`src/rtl/cdc_fifo_writer.sv`:
```
// cdc_fifo_writer: write-side transmitter for the async CDC FIFO.
// Tags each accepted source word with SOF/EOF flags and feeds it through a
// two-entry (out + skid) buffer into the FIFO write port. Because of the skid
// entry, s_ready comes straight from a register.
// Word format: wdata[DSIZE-1]=SOF, wdata[DSIZE-2]=EOF, wdata[PWIDTH-1:0]=payload.
// DSIZE must equal PWIDTH+2.
//
// Ports:
//   wclk      in   write-domain clock, rising edge
//   rrst      in   synchronous active-high reset
//   s_data    in   source payload            [PWIDTH]
//   s_valid   in   source word valid
//   s_last    in   last word of frame (qualified by s_valid)
//   s_ready   out  block accepts a word this cycle (registered)
//   wdata     out  FIFO write data           [DSIZE]
//   winc      out  FIFO write strobe (out_valid & ~wfull)
//   wfull     in   FIFO full, registered at the FIFO
//   frame_cnt out  frames whose EOF word was pushed, wraps    [CNT_W]
//   stall_cnt out  cycles a pending word was blocked, saturates [CNT_W]
//   busy      out  frame open or any word buffered (registered)
module cdc_fifo_writer #(
    parameter int unsigned DSIZE  = 34,
    parameter int unsigned PWIDTH = 32,
    parameter int unsigned CNT_W  = 16
) (
    input  logic              wclk,
    input  logic              rrst,
    input  logic [PWIDTH-1:0] s_data,
    input  logic              s_valid,
    input  logic              s_last,
    output logic              s_ready,
    output logic [DSIZE-1:0]  wdata,
    output logic              winc,
    input  logic              wfull,
    output logic [CNT_W-1:0]  frame_cnt,
    output logic [CNT_W-1:0]  stall_cnt,
    output logic              busy
);

    typedef enum logic {IDLE, FRAME} state_t;

    state_t             state_q, state_d;
    logic               out_valid_q, out_valid_d;
    logic [DSIZE-1:0]   out_data_q, out_data_d;
    logic               skid_valid_q, skid_valid_d;
    logic [DSIZE-1:0]   skid_data_q, skid_data_d;
    logic [CNT_W-1:0]   frame_cnt_q, frame_cnt_d;
    logic [CNT_W-1:0]   stall_cnt_q, stall_cnt_d;
    logic               busy_q, busy_d;
    logic               s_ready_q, s_ready_d;

    logic               accept;
    logic               push;
    logic [DSIZE-1:0]   in_word;

    // State and buffer registers
    always_ff @(posedge wclk) begin
        if (rrst) begin
            state_q      <= IDLE;
            out_valid_q  <= 1'b0;
            out_data_q   <= '0;
            skid_valid_q <= 1'b0;
            skid_data_q  <= '0;
            frame_cnt_q  <= '0;
            stall_cnt_q  <= '0;
            busy_q       <= 1'b0;
            s_ready_q    <= 1'b1;
        end else begin
            state_q      <= state_d;
            out_valid_q  <= out_valid_d;
            out_data_q   <= out_data_d;
            skid_valid_q <= skid_valid_d;
            skid_data_q  <= skid_data_d;
            frame_cnt_q  <= frame_cnt_d;
            stall_cnt_q  <= stall_cnt_d;
            busy_q       <= busy_d;
            s_ready_q    <= s_ready_d;
        end
    end

    // Next-state, buffer steering and counters
    always_comb begin
        state_d      = state_q;
        out_valid_d  = out_valid_q;
        out_data_d   = out_data_q;
        skid_valid_d = skid_valid_q;
        skid_data_d  = skid_data_q;
        frame_cnt_d  = frame_cnt_q;
        stall_cnt_d  = stall_cnt_q;

        accept  = s_valid & s_ready_q;
        push    = out_valid_q & ~wfull;
        in_word = {(state_q == IDLE), s_last, s_data};

        // Frame tracking advances only on accepted words
        if (accept) begin
            state_d = s_last ? IDLE : FRAME;
        end

        if (!out_valid_q || push) begin
            // Out register is free this cycle; skid (older) goes first
            if (skid_valid_q) begin
                out_valid_d  = 1'b1;
                out_data_d   = skid_data_q;
                skid_valid_d = accept;
                if (accept) begin
                    skid_data_d = in_word;
                end
            end else begin
                out_valid_d = accept;
                if (accept) begin
                    out_data_d = in_word;
                end
            end
        end else if (accept) begin
            // Out is held by wfull; park the new word in the skid entry
            skid_valid_d = 1'b1;
            skid_data_d  = in_word;
        end

        if (push && out_data_q[DSIZE-2]) begin
            frame_cnt_d = frame_cnt_q + CNT_W'(1);
        end

        if (out_valid_q && wfull && (stall_cnt_q != {CNT_W{1'b1}})) begin
            stall_cnt_d = stall_cnt_q + CNT_W'(1);
        end

        // Registered forms of busy and s_ready derived from next-cycle state
        busy_d    = (state_d == FRAME) | out_valid_d | skid_valid_d;
        s_ready_d = ~skid_valid_d;
    end

    // out_data is left untouched when out empties, so wdata holds its last value
    assign wdata     = out_data_q;
    assign winc      = push;
    assign s_ready   = s_ready_q;
    assign frame_cnt = frame_cnt_q;
    assign stall_cnt = stall_cnt_q;
    assign busy      = busy_q;

endmodule
```
`config.mk`:
```
export PLATFORM = ihp-sg13g2
export DESIGN_NAME = cdc_fifo_writer
export DESIGN_NICKNAME = d
export VERILOG_FILES = /design/src/rtl/cdc_fifo_writer.sv
export SDC_FILE = /design/constraint.sdc
export NUM_CORES = 1
export LEC_CHECK = 0
export BUFFER_PORTS_ARGS = -buffer_cell sg13g2_buf_4
export CORE_MARGIN = 17
export CORE_UTILIZATION = 50
export CTS_CLUSTER_SIZE = 8
export DETAILED_ROUTE_END_ITERATION = 12
export GPL_TIMING_DRIVEN = 0
export PLACE_DENSITY = 0.87
export SYNTH_ARGS = -nofsm -noshare
export SYNTH_HDL_FRONTEND = slang
export SYNTH_SLANG_ARGS = --single-unit
```
`constraint.sdc`:
```
create_clock -name wclk -period 1 [get_ports wclk]
set_input_delay 0.2 -clock wclk [delete_from_list [all_inputs] [get_ports wclk]]
set_output_delay 0.2 -clock wclk [all_outputs]
set_load 0.005 [all_outputs]
```
==> flow_summary.rst, run 1 <==
.. list-table::
   :header-rows: 1

   * - Metric
     - Value
   * - Status
     - finished, violations left
   * - Failing checks
     - max-fanout violations, negative setup slack
   * - Class of the tightest hold or removal check
     - in -> reg
   * - Final number of max-transition violations
     - 0
   * - First drt pass iteration count
     - 4
   * - Most common cell in the netlist
     - dfrbpq_1
   * - Cells after synthesis
     - 555
   * - Cell chosen for the clock root
     - buf_4
   * - Ant diodes
     - 0
   * - Via count normalized by instance count
     - 6.23
   * - Final std cell area, no fill
     - ~16,000 µm²
   * - Max-capacitance violation count
     - 0
   * - Slowest-stage cell, CP
     - nand4_1
   * - Delay contributed by the slowest stage of the critical path
     - 0.23 ns
   * - Number of tapcells
     - 0
   * - Top Ports
     - 106
   * - Internal power of the cells
     - roughly 8.0 mW
   * - Path type of the worst setup path
     - reg -> reg
   * - Top fanout value on the critical path
     - 8
   * - Worst Slack Setup Final
     - -0.335 ns
   * - Antenna violations before repair
     - 0
   * - Port Buf Inserts
     - 104
   * - Max Buffers Root-to-Sink
     - 2
   * - Overflow after GRT
     - 0
   * - Starting density of the core
     - 0.521
   * - Prevailing post-synth register cell
     - dfrbpq_1
   * - Number of nets still failing antenna checks after routing
     - 0
   * - Transition at the pin with the smallest max-transition slack
     - 0.329 ns
   * - Cell depth of the worst flop-to-flop path
     - 7
   * - Count of unique library cells instantiated by Yosys
     - 29
   * - Std-Cell Rows
     - 35
   * - Drt wl/cell
     - 32.5 µm
   * - Critical Path AT
     - 1.55 ns
   * - Pwr Density
     - 634 nW/µm²
   * - CP Cell Sequence
     - and4_1 -> nand4_1 -> buf_2 -> buf_8 -> buf_16 -> o21ai_1 -> a21oi_1
   * - Number of remaining DRC errors
     - 0
   * - Number of synthesis warnings
     - 1
   * - Estimated wirelength of the detail-placed design
     - 15,900 µm
   * - Detailed-route wire length
     - around 30,000 µm
   * - Post-synth top area cell
     - dfrbpq_1
   * - Final setup fails
     - 98
   * - Setup clock skew after layout
     - around 0.0048 ns
   * - Netlist Area Pre-Place
     - 9430 µm²
   * - Total Routing Usage GR
     - 0.104
   * - Area growth from synthesis to final layout
     - 64.9%
   * - Switching share of power
     - 0.191
   * - Maximum number of pins on one net before global-route repair
     - 17
   * - Core occupancy in the finished layout
     - 0.859
   * - Sequential share of power
     - 0.608
   * - Relative contribution of the clock network to total power
     - 0.252
   * - Flip-flop and latch count after synthesis
     - roughly 110
   * - TritonCTS Buffers
     - 17
   * - Register area share after synthesis
     - 0.545
   * - Hold Path Depth
     - 3
   * - Number of global-route vias before repair
     - 4,979
   * - FILL cells
     - 487
   * - Leading post-synthesis cells by cell area
     - dfrbpq_1, mux2_1, nor2_1
   * - Setup TNS
     - -17.52 ns
   * - Static power due to leakage
     - 345 nW
   * - Share of final-layout standard cells stronger than drive strength 1
     - 0.495
   * - First-pass GRT wire length
     - 34,600 µm
   * - Global placer's final weighted congestion
     - 0.502
   * - Total via count after detailed routing
     - ~5.7k
   * - Total Power
     - between 9 and 10 mW
   * - Max H-tree Level
     - 4
   * - Setup crit start kind
     - flip-flop
   * - Die height
     - 171 µm
   * - Total die area
     - ~29,000 µm²
   * - Setup repair after global routing missed its margin
     - yes
   * - Placement-stage cell area
     - 12,000 µm²
   * - Endpoint required time on the critical path
     - between 1 and 1.5 ns
   * - Synthesized area per cell
     - 17.0 µm²
   * - Fraction of the cycle the final worst path needs
     - 1.33
   * - Combinational share of power
     - 0.141
   * - Pins over their fanout limit
     - 1
   * - Worst relative slew slack
     - 0.869
   * - Clock sinks
     - roughly 110
   * - Highest clock rate
     - about 0.75 GHz
   * - Initial detailed-routing violation count
     - 473
   * - Die span in x
     - 171 µm
   * - CP Capture Type
     - flip-flop
   * - Final critical-path required period
     - 1.33 ns
   * - Final nets
     - 934
   * - Clock tree from TritonCTS
     - built
   * - Latest clock arrival within the worst-skew pair
     - between 0.3 and 0.4 ns
   * - Area share of the largest cell type after synthesis
     - 0.545
   * - Leading cell types by count after synthesis
     - dfrbpq_1, nor2_1, nand2_1
   * - Clock-pin slew on the worst setup and hold paths
     - 0.04 ns
   * - VDD IR max
     - 11.1 mV
   * - Final Hold Fails
     - 0
   * - Switching pwr
     - around 1.9 mW
   * - CORE AREA
     - 18,100 µm²
-- metrics by stage --
step / hold slack (ns) / setup WS [ns] / cells
after detailed placement: 0.290 / -0.462 / 793
after floorplan: 0.278 / -0.126 / 659
after CTS: 0.0223 / -0.220 / 870
after global routing: 0.00834 / -0.333 / 910
final: 0.0318 / -0.335 / 910
after global placement: 0.286 / -0.287 / 763
-- power by group through the flow --
stage | Clock [mW] | Combinational, mW | Sequential (mW)
after floorplan | 0 | 0.353 | 6.01
after global placement | 0 | 0.680 | 6.02
after detailed placement | 0 | 0.731 | 6.03
after CTS | 2.41 | 0.905 | 5.97
after global routing | 2.63 | 1.47 | 6.00
final | 2.48 | 1.39 | 5.99
-- repair_timing --
action,4_1_cts,5_1_grt
setup buffers,59,46
endpoints found under the hold margin,0,5
resized for setup,136,267
pin swaps,30,102
setup endpoints to repair,93,105
hold buffers,0,5
-- critical path: cells and delay by family, from the launching register on --
family	cells	cell delay, ns
compound gates	2	0.26
simple gates	2	0.41
buf+inv	3	0.33
flops	1	0.20
-- final cells by class --
class                           instances  area, µm²  area share
Multi-Input combinational cell        392       4800       0.308
Buffer                                 32        544      0.0350
Timing Repair Buffer                  233       3720       0.239
Clock inverter                          7       38.1     0.00245
Inverter                               11       59.9     0.00385
Clock buffer                           25        450      0.0289
Sequential cell                       105       5190       0.333
Tie cell                              105        762      0.0490
-- metal layers --
layer   track usage  wire length [µm]
Metal2        0.281             16200
Metal3        0.145             10500
Metal4      0.00618              2830
Metal5            0                 7
-- registers in the layout, summed over array words and instances (netlist names) --
register	count
stall_cnt	16
skid_valid_q	1
out_valid_q	1
state_q	1
skid_data_q	34
busy	1
wdata	34
frame_cnt	16
s_ready	1
-- cells by family (layout without fill, tap and decap cells) --
group           count (synthesis)  in the layout  share of synthesized area
buf+inv                        57            308                     0.0498
compound gates                 72             72                     0.0706
flops                         105            105                      0.545
other cells                     1            105                   0.000769
xor+xnor                        6              6                    0.00923
simple gates                  272            272                      0.244
mux                            42             42                     0.0808
-- worst paths after layout --
check                       from        endpoint  slack, ns
hold / removal         s_data[9]  skid_data_q[9]       0.03
setup / recovery    frame_cnt[4]    frame_cnt[8]      -0.33
hold reg to reg   skid_data_q[1]  skid_data_q[1]       0.30
setup reg to reg    frame_cnt[4]    frame_cnt[8]      -0.33
-- cell usage in the layout (no fill, tap or decap), drive strengths merged --
cell and count:
a21o 2, a21oi 52, a221oi 1, and2 7, and3 1, and4 7, buf 285, dfrbpq 105
dlygate4sd3 5, inv 18, mux2 42, nand2 79, nand3 9, nand4 11, nor2 93, nor2b 8
nor3 43, nor4 4, o21ai 17, or3 10, tiehi 105, xnor2 2, xor2 4
Power figures use the tool's default switching activity.
==> inputs of run 2 (changes only) <==
Settings changed: ABC_AREA set to 1, PLACE_DENSITY 0.87 to 0.88.
==> run 2 against run 1 <==
  * The run still ends with max-fanout violations, negative setup slack unresolved
  * Largest cell class unchanged
  * Clock power barely moved
  * Total power grew 1.3%
  * Critical path depth up 8
  * Via count fell by 0.95%
  * Synthesized cell count increased by 2.5%
  * Count of clock-buffer cells in the layout unchanged
==> flow_summary.rst, run 2 <==
.. list-table::
   :header-rows: 1

   * - Metric
     - Value
   * - Worst-case setup slack after placement
     - -1.11 ns (-0.651 ns)
   * - Port Buf Inserts
     - 104 (unchanged)
   * - Setup repair after global routing missed its margin
     - yes
   * - Endpoint required time on the critical path
     - 1.23 ns (about the same)
   * - Slowest-stage cell, CP
     - dfrbpq_2
   * - Leading cell types by count after synthesis
     - dfrbpq_1, a21oi_1, o21ai_1
   * - Total via count after detailed routing
     - 5,615 (-0.95%)
   * - Worst relative slew slack
     - 0.904 (+0.0356)
   * - Worst reg2reg path startpoint
     - stall_cnt[1]
   * - Via count normalized by instance count
     - 5.97 (-4.1%)
   * - First-pass GRT wire length
     - 38,600 µm (+12%)
   * - Setup TNS
     - -24.37 ns (-6.85 ns)
   * - Class of the tightest hold or removal check
     - in -> reg
   * - Netlist Area Pre-Place
     - 9080 µm² (-3.7%)
   * - Pwr Density
     - 666 nW/µm² (+5.2%)
   * - Metal3 wire length
     - 9850 µm (-6.2%)
   * - Status
     - finished, violations left
   * - Flip-flop and latch count after synthesis
     - 105 (unchanged)
   * - Global placer's final weighted congestion
     - 0.514 (+2.3%)
   * - Transition at the pin with the smallest max-transition slack
     - 0.240 ns (-0.0892 ns)
   * - Minimum hold slack
     - 0.0556 ns (+0.0238 ns)
   * - Worst Slack Setup Final
     - -0.675 ns (-0.340 ns)
   * - Std-Cell Rows
     - 35 (unchanged)
   * - Most common cell after layout, fill and taps aside
     - buf_4
   * - Number of remaining DRC errors
     - 0 (unchanged)
   * - Post-synth top area cell
     - dfrbpq_1
   * - CORE AREA
     - 17,800 µm² (-1.8%)
   * - Die height
     - 169 µm (-1.5%)
   * - Number of global-route vias before repair
     - 5,292 (+6.3%)
   * - VDD IR max
     - 14.1 mV (+27%)
   * - Failing checks
     - max-fanout violations, negative setup slack
   * - Setup clock skew after layout
     - 0.00538 ns (+0.000570 ns)
   * - Final setup fails
     - 94 (-4.1%)
   * - Clock-pin slew on the worst setup and hold paths
     - 0.04 ns (about the same)
   * - Pins over their fanout limit
     - 1 (unchanged)
   * - Register area share after synthesis
     - 0.566 (+0.0210)
   * - Post-CTS Hold Fix Bufs
     - 0 (unchanged)
   * - Final critical-path required period
     - 1.67 ns (+0.340 ns)
   * - Reg2reg setup slack
     - -0.67 ns (-0.34 ns)
   * - Clock tree from TritonCTS
     - built
   * - Critical Path AT
     - 1.90 ns (+0.35 ns)
   * - Area growth from synthesis to final layout
     - 65.0% (about the same)
   * - First drt pass iteration count
     - 4 (unchanged)
   * - Maximum number of pins on one net before global-route repair
     - 17 (unchanged)
   * - Max H-tree Level
     - 4 (unchanged)
   * - Top fanout value on the critical path
     - 8 (unchanged)
   * - Starting density of the core
     - 0.511 (-0.0104)
   * - Number of tapcells
     - 0 (unchanged)
   * - Total die area
     - 28,500 µm² (-3.0%)
   * - Synthesized area per cell
     - 16.0 µm² (-6.1%)
   * - Top Ports
     - 106 (unchanged)
   * - Setup crit start kind
     - flip-flop
   * - Drt wl/cell
     - 29.8 µm (-8.2%)
   * - Final number of max-transition violations
     - 0 (unchanged)
   * - Wire length on Metal2
     - 15,300 µm (-6.1%)
   * - Cell depth of the worst flop-to-flop path
     - 15 (+8)
   * - Max-capacitance violation count
     - 0 (unchanged)
   * - Highest clock rate
     - 0.597 GHz (-20%)
   * - Commonest cells after routing, fill and taps aside
     - buf_4, tiehi, buf_1, dfrbpq_1, o21ai_1
   * - Area share of the largest cell type after synthesis
     - 0.566 (+0.0210)
   * - Delay contributed by the slowest stage of the critical path
     - 0.20 ns (-0.03 ns)
   * - CP Capture Type
     - flip-flop
   * - Path type of the worst setup path
     - reg -> reg
   * - Die span in x
     - 169 µm (-1.5%)
   * - Latest clock arrival within the worst-skew pair
     - 0.34 ns (about the same)
   * - Core occupancy in the finished layout
     - 0.843 (-0.0165)
   * - Static power due to leakage
     - 347 nW (+0.52%)
   * - Ant diodes
     - 0 (unchanged)
   * - WL Metal4
     - 2930 µm (+3.4%)
   * - TritonCTS Buffers
     - 17 (unchanged)
   * - Final Hold Fails
     - 0 (unchanged)
   * - Total Routing Usage GR
     - 0.120 (+0.0166)
   * - Initial detailed-routing violation count
     - 512 (+8.2%)
   * - CP Cell Sequence
     - nand2_2 -> nor3_2 -> nand4_1 -> nor3_2 -> nand4_1 -> buf_2 -> nor3_2 -> nand3_1 -> buf_4 -> nand2_2 -> buf_8 -> inv_8 -> buf_16 -> nor2_2 -> nor2_2
   * - Overflow after GRT
     - 0 (unchanged)
   * - Prevailing post-synth register cell
     - dfrbpq_1
   * - Most common cell in the netlist
     - dfrbpq_1
   * - Antenna violations before repair
     - 0 (unchanged)
   * - Estimated wirelength of the detail-placed design
     - 15,900 µm (about the same)
   * - Most common cell type on the critical path
     - nor3_2
   * - Final nets
     - 964 (+3.2%)
   * - Number of nets still failing antenna checks after routing
     - 0 (unchanged)
   * - End of the critical path
     - stall_cnt[5]
   * - Leading post-synthesis cells by cell area
     - dfrbpq_1, a21oi_1, o21ai_1
   * - Max Buffers Root-to-Sink
     - 2 (unchanged)
   * - Detailed-route wire length
     - 28,000 µm (-5.2%)
   * - Share of final-layout standard cells stronger than drive strength 1
     - 0.376 (-0.119)
   * - Cell chosen for the clock root
     - buf_4
   * - Clock sinks
     - 105 (unchanged)
   * - R2r endpoint
     - stall_cnt[5]
   * - Number of synthesis warnings
     - 1 (unchanged)
   * - Critical path origin
     - stall_cnt[1]
   * - Fraction of the cycle the final worst path needs
     - 1.67 (+0.340)
   * - FILL cells
     - 526 (+8.0%)
   * - Cells after synthesis
     - 569 (+2.5%)
   * - Count of unique library cells instantiated by Yosys
     - 25 (-14%)
## run 2: cell count changes in the layout (fill, tap and decap cells not counted), moves of 15 or more
| cell | delta |
|---|---|
| nor3_2 | -25 |
| nor2b_1 | +15 |
| inv_1 | +45 |
| buf_1 | +23 |
| a21oi_1 | +33 |
| mux2_1 | -42 |
| nor2_2 | -27 |
| o21ai_1 | +68 |
| nor2_1 | -20 |
| nand2_2 | -40 |
| buf_8 | -20 |
## run 2: layer usage
metal   vias to the layer above  part of all wire  global-route usage
Metal4                        2              0.10              0.0157
Metal5                        -           0.00050                   0
Metal2                     2640              0.54               0.343
Metal1                     2592                 -                   -
Metal3                      381              0.35               0.149
## run 2: kinds of logic after synthesis
logic type / Yosys count / share of synthesized area
AO/OA/AOI/OAI: 185 / 0.185
flip-flops: 105 / 0.566
XOR/XNOR: 11 / 0.0176
AND/OR/NAND/NOR: 160 / 0.153
other: 1 / 0.000799
buffers and inverters: 107 / 0.0775
## run 2: critical path: cells and delay by family (launching register included)
kind | cells | cell delay, ns
simple gates | 10 | 0.96
flops | 1 | 0.20
buf+inv | 5 | 0.42
## run 2: cell type report
type,count,area (µm²),share of cell area
clock inverter,7,38.1,0.00254
timing repair buffer,241,3760,0.251
sequential,105,5160,0.344
buffer,29,548,0.0366
tie,105,762,0.0508
multi-input combinational,356,3760,0.251
inverter,72,506,0.0338
clock buffer,25,450,0.0300
## run 2: worst min-delay path by stage
stage                     cells after the start             from  slack, ns              end
after floorplan                               2   skid_data_q[0]       0.27   skid_data_q[0]
after global placement                        2  skid_data_q[12]       0.28  skid_data_q[12]
after detailed placement                      2        wdata[28]       0.28        wdata[28]
after CTS                                     2           s_last      0.004          state_q
after global routing                          2           s_last       0.01          state_q
final                                         2           s_last       0.06          state_q
## run 2: what timing repair did
item,CTS,global route
pin swaps,38,60
resized for setup,172,140
setup endpoints to repair,96,106
setup buffers,115,51
cloned,0,0
## run 2: through the flow
step	instances	area (µm²)	power [mW]
4_1_cts	943	14200	9.70
3_3_place_gp	777	11400	6.86
6_report	940	15000	9.99
5_1_grt	940	15000	10.3
2_1_floorplan	673	9880	6.48
3_5_place_dp	812	11600	6.94
## run 2: where the power goes
group	switching [mW]	internal, mW
clock	1.17	1.32
sequential	0.106	5.96
combinational	0.670	0.760
total	1.94	8.04
==> inputs of run 3 (changes only) <==
Settings changed: RECOVER_POWER set to 25.
==> run 3 against run 2 <==
  * Register-to-register slack is essentially flat
  * Count of clock-buffer cells in the layout unchanged
  * Routed wire length is 0.11% higher
  * Clock skew increased by 0.00063 ns
  * Utilization decreased by 0.071 points
  * Critical path depth is the same
  * Sequential share of layout area about the same
  * Hold slack got worse by 0.0019 ns
  * Highest routed layer is now Metal4
  * Sequential power about the same
  * The flow still finishes with violations (max-fanout violations, negative setup slack)
==> flow_summary.rst, run 3 (same netlist as run 2, synthesis figures left out) <==
.. list-table::
   :header-rows: 1

   * - Metric
     - Value
   * - Pins over their fanout limit
     - 1 (unchanged)
   * - TritonCTS Buffers
     - 17 (unchanged)
   * - Final nets
     - 964 (unchanged)
   * - Final number of max-transition violations
     - 0 (unchanged)
   * - Global placer's final weighted congestion
     - 0.514 (unchanged)
   * - Total die area
     - 28,500 µm² (unchanged)
   * - Pwr Density
     - 665 nW/µm² (-0.24%)
   * - Hold Path Depth
     - 2 (unchanged)
   * - Setup clock skew after layout
     - 0.00601 ns (+0.000625 ns)
   * - Worst relative slew slack
     - 0.904 (about the same)
   * - Status
     - finished, violations left
   * - WL Metal4
     - 2760 µm (-5.6%)
   * - Maximum number of pins on one net before global-route repair
     - 17 (unchanged)
   * - Max Buffers Root-to-Sink
     - 2 (unchanged)
   * - Fraction of the cycle the final worst path needs
     - 1.67 (about the same)
   * - Core occupancy in the finished layout
     - 0.842 (about the same)
   * - Setup repair after global routing missed its margin
     - yes
   * - Origin of the worst min-delay path
     - s_last
   * - Highest clock rate
     - 0.597 GHz (about the same)
   * - First-pass GRT wire length
     - 38,600 µm (unchanged)
   * - CORE AREA
     - 17,800 µm² (unchanged)
   * - Transition at the pin with the smallest max-transition slack
     - 0.240 ns (+0.000113 ns)
   * - Number of tapcells
     - 0 (unchanged)
   * - Die span in x
     - 169 µm (unchanged)
   * - CP Capture Type
     - flip-flop
   * - Worst Slack Setup Final
     - -0.674 ns (+0.000868 ns)
   * - Cell chosen for the clock root
     - buf_4
   * - Static power due to leakage
     - 345 nW (-0.63%)
   * - Worst-case setup slack after placement
     - -1.11 ns (unchanged)
   * - Metal3 wire length
     - 9860 µm (+0.12%)
   * - Latest clock arrival within the worst-skew pair
     - 0.34 ns (about the same)
   * - Number of remaining DRC errors
     - 0 (unchanged)
   * - Path type of the worst setup path
     - reg -> reg
   * - Most common cell after layout, fill and taps aside
     - tiehi
   * - Die height
     - 169 µm (unchanged)
   * - Class of the tightest hold or removal check
     - in -> reg
   * - Top Ports
     - 106 (unchanged)
   * - FILL cells
     - 528 (+0.38%)
   * - VDD IR max
     - 14.2 mV (+0.64%)
   * - Via count normalized by instance count
     - 5.96 (-0.30%)
   * - Hold worst-path end
     - state_q
   * - Ant diodes
     - 0 (unchanged)
   * - Clock-pin slew on the worst setup and hold paths
     - 0.04 ns (about the same)
   * - Total Routing Usage GR
     - 0.120 (unchanged)
   * - Final setup fails
     - 96 (+2.1%)
   * - Wire length on Metal2
     - 15,400 µm (+1.3%)
   * - Area growth from synthesis to final layout
     - 64.8% (about the same)
   * - Max-capacitance violation count
     - 0 (unchanged)
   * - Endpoint required time on the critical path
     - 1.23 ns (about the same)
   * - Total via count after detailed routing
     - 5,598 (-0.30%)
   * - Detailed-route wire length
     - 28,100 µm (+0.11%)
   * - Critical Path AT
     - 1.90 ns (about the same)
   * - Overflow after GRT
     - 0 (unchanged)
   * - Std-Cell Rows
     - 35 (unchanged)
   * - Failing checks
     - max-fanout violations, negative setup slack
   * - Minimum hold slack
     - 0.0537 ns (-0.00190 ns)
   * - Commonest cells after routing, fill and taps aside
     - tiehi, buf_1, dfrbpq_1
   * - Antenna violations before repair
     - 0 (unchanged)
   * - Clock sinks
     - 105 (unchanged)
   * - Worst reg2reg path startpoint
     - stall_cnt[1]
   * - Drt wl/cell
     - 29.9 µm (+0.11%)
   * - Cell depth of the worst flop-to-flop path
     - 15 (unchanged)
   * - Number of nets still failing antenna checks after routing
     - 0 (unchanged)
   * - Post-CTS Hold Fix Bufs
     - 0 (unchanged)
   * - Clock tree from TritonCTS
     - built
   * - Initial detailed-routing violation count
     - 508 (-0.78%)
   * - Total Power
     - 9.95 mW (-0.33%)
   * - Max H-tree Level
     - 4 (unchanged)
   * - First drt pass iteration count
     - 5 (+1)
   * - Top fanout value on the critical path
     - 8 (unchanged)
   * - Number of global-route vias before repair
     - 5,292 (unchanged)
   * - Starting density of the core
     - 0.511 (unchanged)
   * - Estimated wirelength of the detail-placed design
     - 15,900 µm (unchanged)
   * - Port Buf Inserts
     - 104 (unchanged)
   * - R2r endpoint
     - stall_cnt[4]
   * - Final critical-path required period
     - 1.67 ns (-0.000868 ns)
   * - Share of final-layout standard cells stronger than drive strength 1
     - 0.356 (-0.0191)
   * - Reg2reg setup slack
     - -0.67 ns (about the same)
   * - Final Hold Fails
     - 0 (unchanged)
   * - Setup crit start kind
     - flip-flop
run 3: stage by stage:
step	cell area [µm²]	TNS [ns]	instances
after floorplan	9880	-11.13	673
after global placement	11400	-27.93	777
after detailed placement	11600	-52.87	812
after CTS	14200	-20.08	943
after global routing	15000	-33.74	940
final	15000	-27.05	940
run 3: layer usage:
metal	vias up	part of all wire	global-route usage
Metal1	2589	-	-
Metal2	2632	0.55	0.343
Metal3	377	0.35	0.149
Metal4	0	0.098	0.0157
Metal5	-	0	0
run 3: report_power, final:
part | internal [mW] | total (mW) | switching (mW)
logic | 0.743 | 1.41 | 0.669
registers | 5.96 | 6.06 | 0.102
clock network | 1.32 | 2.48 | 1.16
total | 8.02 | 9.95 | 1.93
run 3: worst max path at each step:
stage | start | to | cells after the start
finish | stall_cnt[1] | stall_cnt[4] | 15
global route | stall_cnt[3] | stall_cnt[4] | 15
CTS | stall_cnt[0] | stall_cnt[7] | 13
detailed placement | stall_cnt[0] | stall_cnt[2] | 13
global placement | stall_cnt[0] | stall_cnt[8] | 12
floorplan | stall_cnt[0] | stall_cnt[7] | 12
run 3: final cells by class:
type	count	area, µm²	area share
plain buffers	29	548	0.0366
clock buffers	25	450	0.0300
clock inverters	7	38.1	0.00254
inverters	72	506	0.0338
multi-input cells	356	3760	0.251
flip-flops and latches	105	5160	0.345
tie cells	105	762	0.0509
repair buffers	241	3750	0.251
run 3: what timing repair did:
action                                  CTS  global route
gates cloned                              0             0
resized for setup                       172           140
endpoints found under the setup margin   96           106
setup buffers                           115            51
pin swaps                                38            60
run 3: worst max-delay path, stage by stage, from the launching register on:
cell      delay (ns)
dfrbpq_2        0.20
nand2_2         0.07
nor3_2          0.10
nand4_1         0.16
nor3_2          0.13
nand4_1         0.12
buf_2           0.12
nor3_2          0.09
nand3_1         0.12
buf_4           0.11
nand2_2         0.06
buf_8           0.09
inv_8           0.03
buf_16          0.07
nor2_2          0.05
nor2_2          0.03
